File: src/rtl/buzzer_seq.sv
// buzzer_seq: melody sequencer that queues CPU note words and replays them as buzzer register writes
// Ports:
//   clk, rst_n          clock, asynchronous active-low reset
//   rd, raddr, rdata    slave read port, one cycle latency, rdata holds when rd=0
//   wr, waddr, wdata    slave write port (VER/CTRL/STAT/PUSH/TICK/GAP)
//   m_wr, m_waddr,      registered master write port to the buzzer
//   m_wdata
//   irq                 drain interrupt, present only when BUZZER_SEQ_IRQ_EN is defined
// Each note is written out as divider, target, enable; the buzzer is switched off
// after dur*TICK cycles, followed by an optional GAP*TICK cycles of silence.
module buzzer_seq #(
  parameter int ADDRWIDTH = 5,
  parameter int DEPTH = 8
) (
  input  logic                 clk,
  input  logic                 rst_n,
  input  logic                 rd,
  input  logic [ADDRWIDTH-1:0] raddr,
  output logic [31:0]          rdata,
  input  logic                 wr,
  input  logic [ADDRWIDTH-1:0] waddr,
  input  logic [31:0]          wdata,
  output logic                 m_wr,
  output logic [ADDRWIDTH-1:0] m_waddr,
  output logic [31:0]          m_wdata
`ifdef BUZZER_SEQ_IRQ_EN
  ,
  output logic                 irq
`endif
);
  localparam int AW = $clog2(DEPTH);
  localparam int LW = $clog2(DEPTH + 1);
  localparam logic [ADDRWIDTH-1:0] A_VER  = ADDRWIDTH'(8'h00);
  localparam logic [ADDRWIDTH-1:0] A_CTRL = ADDRWIDTH'(8'h04);
  localparam logic [ADDRWIDTH-1:0] A_STAT = ADDRWIDTH'(8'h08);
  localparam logic [ADDRWIDTH-1:0] A_PUSH = ADDRWIDTH'(8'h0C);
  localparam logic [ADDRWIDTH-1:0] A_TICK = ADDRWIDTH'(8'h10);
  localparam logic [ADDRWIDTH-1:0] A_GAP  = ADDRWIDTH'(8'h14);
  localparam logic [ADDRWIDTH-1:0] B_EN   = ADDRWIDTH'(8'h04);
  localparam logic [ADDRWIDTH-1:0] B_DIV  = ADDRWIDTH'(8'h08);
  localparam logic [ADDRWIDTH-1:0] B_TAR  = ADDRWIDTH'(8'h0C);

  typedef enum logic [2:0] {IDLE, WR_DIV, WR_TAR, WR_EN, PLAY, WR_OFF, GAP, STOP} state_t;

  state_t          state;
  logic [31:0]     mem [DEPTH];
  logic [AW-1:0]   wptr, rptr;
  logic [LW-1:0]   level, level_nx;
  logic            run, ovf, irq_en, rest;
  logic [15:0]     tick, gap, dur, tick_e;
  logic [31:0]     cnt, head, rmux;
  logic            push, flush, full, empty, start, acc, halt;

  always_comb begin
    head     = mem[rptr];
    tick_e   = (tick == 16'h0) ? 16'h1 : tick;
    push     = wr && waddr == A_PUSH;
    flush    = wr && waddr == A_CTRL && wdata[1];
    full     = level == LW'(DEPTH);
    empty    = level == '0;
    start    = state == IDLE && run && !empty && !flush;
    acc      = push && (!full || start);
    halt     = state != IDLE && state != STOP && (!run || flush);
    level_nx = flush ? '0 : level + LW'(acc) - LW'(start);
  end

  always_comb
    rmux = raddr == A_VER  ? 32'h1 :
           raddr == A_CTRL ? {29'h0, irq_en, 1'b0, run} :
           raddr == A_STAT ? {16'h0, 8'(level), 4'h0, ovf, full, empty, state != IDLE} :
           raddr == A_TICK ? {16'h0, tick} :
           raddr == A_GAP  ? {16'h0, gap} : 32'h0;

  always_ff @(posedge clk)
    if (acc) mem[wptr] <= wdata;

  always_ff @(posedge clk or negedge rst_n)
    if (!rst_n) begin
      wptr  <= '0;
      rptr  <= '0;
      level <= '0;
      run   <= 1'b0;
      ovf   <= 1'b0;
      tick  <= 16'h1;
      gap   <= 16'h0;
      rdata <= 32'h0;
    end else begin
      wptr  <= flush ? '0 : wptr + AW'(acc);
      rptr  <= flush ? '0 : rptr + AW'(start);
      level <= level_nx;
      if (push && full && !start) ovf <= 1'b1;
      else if (wr && waddr == A_STAT && wdata[3]) ovf <= 1'b0;
      if (wr && waddr == A_CTRL) run <= wdata[0];
      if (wr && waddr == A_TICK) tick <= wdata[15:0];
      if (wr && waddr == A_GAP) gap <= wdata[15:0];
      if (rd) rdata <= rmux;
    end

  // Interval counters load the full cycle count on entry to the write state that
  // opens the interval, so the following write lands exactly that many cycles later.
  always_ff @(posedge clk or negedge rst_n)
    if (!rst_n) begin
      state   <= IDLE;
      m_wr    <= 1'b0;
      m_waddr <= '0;
      m_wdata <= 32'h0;
      rest    <= 1'b0;
      dur     <= 16'h0;
      cnt     <= 32'h0;
    end else begin
      m_wr <= 1'b0;
      if (halt) begin
        state   <= STOP;
        m_wr    <= 1'b1;
        m_waddr <= B_EN;
        m_wdata <= 32'h0;
      end else
        case (state)
          IDLE:
            if (start && head[31:16] != 16'h0) begin
              state   <= WR_DIV;
              rest    <= head[15:0] == 16'h0;
              dur     <= head[31:16];
              m_wr    <= 1'b1;
              m_waddr <= B_DIV;
              m_wdata <= {16'h0, head[15:0]};
            end
          WR_DIV: begin
            state   <= WR_TAR;
            m_wr    <= 1'b1;
            m_waddr <= B_TAR;
            m_wdata <= 32'hFFFF_FFFF;
          end
          WR_TAR: begin
            state   <= WR_EN;
            m_wr    <= 1'b1;
            m_waddr <= B_EN;
            m_wdata <= {31'h0, !rest};
            cnt     <= 32'(dur) * 32'(tick_e);
          end
          WR_EN, PLAY:
            if (cnt <= 32'h1) begin
              state   <= WR_OFF;
              m_wr    <= 1'b1;
              m_waddr <= B_EN;
              m_wdata <= 32'h0;
              cnt     <= 32'(gap) * 32'(tick_e);
            end else begin
              state <= PLAY;
              cnt   <= cnt - 32'h1;
            end
          WR_OFF, GAP:
            if (cnt <= 32'h1) state <= IDLE;
            else begin
              state <= GAP;
              cnt   <= cnt - 32'h1;
            end
          default: state <= IDLE;
        endcase
    end

`ifdef BUZZER_SEQ_IRQ_EN
  logic ret;

  // Skipped zero-duration entries count as a return to IDLE as well.
  always_comb
    ret = state == STOP ||
          (!halt && (state == WR_OFF || state == GAP) && cnt <= 32'h1) ||
          (start && head[31:16] == 16'h0);

  always_ff @(posedge clk or negedge rst_n)
    if (!rst_n) begin
      irq_en <= 1'b0;
      irq    <= 1'b0;
    end else begin
      if (wr && waddr == A_CTRL) irq_en <= wdata[2];
      if (push || (wr && waddr == A_CTRL && !wdata[2])) irq <= 1'b0;
      else if (ret && level_nx == '0 && irq_en) irq <= 1'b1;
    end
`else
  assign irq_en = 1'b0;
`endif
endmodule

File: config.mk
export PLATFORM = ihp-sg13g2
export DESIGN_NAME = buzzer_seq
export DESIGN_NICKNAME = d
export VERILOG_FILES = /design/src/rtl/buzzer_seq.sv
export SDC_FILE = /design/constraint.sdc
export NUM_CORES = 2
export LEC_CHECK = 0
export ABC_AREA = 1
export BUFFER_PORTS_ARGS = -buffer_cell sg13g2_buf_4
export CAP_MARGIN = 5
export CORE_MARGIN = 18
export CORE_UTILIZATION = 45
export CTS_BUF_LIST = sg13g2_buf_2 sg13g2_buf_4 sg13g2_buf_8
export DETAILED_ROUTE_END_ITERATION = 16
export PLACE_DENSITY = 0.7
export SLEW_MARGIN = 15
export SYNTH_ARGS = -nofsm -noshare
export SYNTH_HDL_FRONTEND = slang
export SYNTH_SLANG_ARGS = --single-unit
File: constraint.sdc
create_clock -name clk -period 4.24 [get_ports clk]
set_input_delay 0.212 -clock clk [delete_from_list [all_inputs] [get_ports clk]]
set_output_delay 0.212 -clock clk [all_outputs]
set_load 0.05 [all_outputs]
==> results.cfg <==
[power_and_ir_drop]
irDropWorstVdd_v = 0.02155
netSwitchingPower_mw = 12.67
powerDensity_nw_per_um2 = 364.1
pwr-share-comb = 0.701
p_int_mw = 14.95
pwr-share-clk = 0.077
switching_share = 0.4586
leakage_nw = 5048
power_mw = 27.62
seq_power_share = 0.222

[clock_network]
cts_buffer_depth = 3
h-tree-depth = 3
clk_pin_slew_worst_paths_ns = 0.04
cts.sinks = 388
cts_buffers = 59
cts_tree = built
clock_latency_ns = 0.35
ctsRootBufferMaster = buf_8

[layout]
n_antenna_cell = 0
fin_area_sq_um = 75860
final_nets = 6631
syn_to_final_growth_pct = 10.14
utilization = 0.4987
final_cells = 6594
drive_gt1_frac = 0.07446

[synthesis]
synthTopCellsByArea = dfrbpq_1 28%, nand2_1 13%, xnor2_1 8.5%, xor2_1 8.4%, o21ai_1 7.2%
synth_top_area_cell = dfrbpq_1
synth_top_area_share = 0.2760
ys.warnings.count = 1
synth_area_sq_um = 68870
avgSynthCellArea_sq_um = 11.76
ys_types = 36
ys_ff_latch = 388
synth_cells = 5859
ys_seq_area_frac = 0.2760

[placement]
portBuffers = 96
dp_hpwl_um = 119500
gp_congestion = 0.4976
pre_cts_ws_ns = -0.04403
dp_cells = 6323
place_area_sq_um = 72060

[drt]
wl_metal2_um = 73940
drt-total-wl_um = 146600
num_vias = 37410
firstDrtPassIters = 5
drt_iter0_drc = 1870
dr_wl_metal4_um = 7070
wl_metal3_um = 65390
drt_drc_violations_left = 0
wl_per_cell_um = 22.23
ant_nets = 0
viasPerCell = 5.673

[floorplan]
tapCellCount = 0
start_util = 0.4528
fp.dieW_um = 427.2
die_y_um = 427.2
dieArea_sq_um = 182500
boundaryPins = 116
rows = 103
core_sq_um = 152100

[sta]
postLayoutSetupSlackWorst_ns = -0.1103
clock_skew_ns = 0.02579
relSlewSlack = 0.8092
setup_viol = 1
clock.fmax_mhz = 229.9
drv_fanout = 0
holdWs_ns = 0.07776
slew_violations = 0
setup-tns-final_ns = -0.1103
worstMarginPinSlew_ns = 0.4783
min_period_ns = 4.350
layout_worst_path_cycle_share = 1.026
hold_viol_final = 0
rsz0062_at_grt = true

[setup_path]
startpoint_type = flop
critPathMaxStageDelay_ns = 0.28
crit_fanout = 8
criticalPathCategory = reg -> reg
reg2regPathDepth = 52
path_common_cell = buf_1
cp_slowest_cell = dfrbpq_2
critPathCaptureType = flop
cp.arrival_ns = 4.54
required_ns = 4.43

[min_path]
min_path_type = in -> reg
whs_path_depth = 3

[global_route]
grt_pass1_wl_um = 221300
grt_overflow_total = 0
grt_max_degree = 9
grtUsageTotal = 0.09864
grt_antenna_before_repair = 0
grt_pass1_vias = 35430

[run_status]
violations = negative setup slack
status = complete, but fails checks

[run]
cap_violations = 0
## flip-flops by register name, indices dropped and copies added (netlist names), 2 cells and up
register,count
state,3
wptr,3
mem,256
level,4
cnt,32
rdata,16
rptr,3
m_waddr,2
tick,16
m_wdata,17
gap,16
dur,16
## metal layers
| layer | global-route usage | part of all wire | vias to the layer above |
|---|---|---|---|
| Metal1 | - | - | 19850 |
| Metal2 | 0.2315 | 0.50 | 16550 |
| Metal3 | 0.1658 | 0.45 | 998 |
| Metal4 | 0.003442 | 0.048 | 13 |
| Metal5 | 0 | 0.0010 | - |
## worst paths after layout
path	from	to	slack, ns
worst max-delay path	tick[2]$_DFFE_PN0P_	rdata[2]$_DFFE_PN0P_	-0.11
worst min-delay path	rd	rdata[13]$_DFFE_PN0P_	0.08
worst max register to register	tick[2]$_DFFE_PN0P_	rdata[2]$_DFFE_PN0P_	-0.11
worst min register to register	mem[3][13]$_DFFE_PP_	mem[3][13]$_DFFE_PP_	0.29
max in group asynchronous	rst_n	m_wdata[7]$_DFFE_PN0P_	2.99
min in group asynchronous	rst_n	cnt[30]$_DFFE_PN0P_	0.12
## worst max-delay path: cells and delay by family (launching register included)
family | cells | cell delay (ns)
AOI/OAI and AO/OA | 2 | 0.27
buffers and inverters | 50 | 3.63
DFF | 1 | 0.28
## layout make-up
cell class,instances,area (sq um)
multi-input combinational,4428,42770
clock inverter,5,39.92
fill,9378,76270
timing repair buffer,740,6675
tie,275,1996
sequential,388,19060
clock buffer,65,1533
inverter,693,3787
## power groups by stage
stage               Sequential [mW]  Clock, mW  Combinational [mW]
floorplan                      6.07          0                14.7
global placement               6.15          0                17.9
detailed placement             6.17          0                18.3
CTS                            6.12       2.13                18.3
global route                   6.18       2.26                21.4
finish                         6.14       2.12                19.4
## layout by cell type (no fill, tap or decap), drive strengths merged, types with 147 or more instances in the layout
master and n:
xnor2 404, nor2b 147, a21oi 439, tiehi 256
o21ai 545, nand3 192, dfrbpq 388, buf 804
nand2 1337, xor2 398, nor2 469, inv 698
## synthesized netlist by cell type
master	n
a22oi_1	104
a21oi_2	5
xnor2_1	404
dfrbpq_1	388
o21ai_1	545
nand2b_2	4
nor3_1	38
nand2_1	1262
buf_2	46
buf_1	236
nor2b_2	4
tiehi	1
tielo	1
buf_8	28
a21o_1	64
and3_1	7
xor2_1	398
inv_2	6
nand4_1	9
inv_1	687
a221oi_1	10
nand3_1	192
nor3_2	1
nor4_1	13
buf_4	28
and2_1	87
nor2_2	12
mux2_1	20
or2_1	7
a21oi_1	434
nor2b_1	143
nand2_2	75
nor2_1	457
nand2b_1	119
buf_16	10
nand3b_1	14
## cell families (layout without fill, tap and decap cells)
family	count (synthesis)	count (layout)	share of synthesized area
buf+inv	1041	1503	0.1079
xor+xnor	802	802	0.1690
mux	20	20	0.005269
flops	388	388	0.2760
compound gates	1162	1162	0.1603
other cells	2	275	0.0002108
simple gates	2444	2444	0.2813
## repair_timing
action | CTS | global route
setup buffers | 0 | 202
hold endpoints to repair | 1 | 0
pin swaps | 0 | 171
resized for setup | 2 | 191
setup endpoints to repair | 1 | 49
hold buffers | 1 | 0
Power figures use the tool's default switching activity.
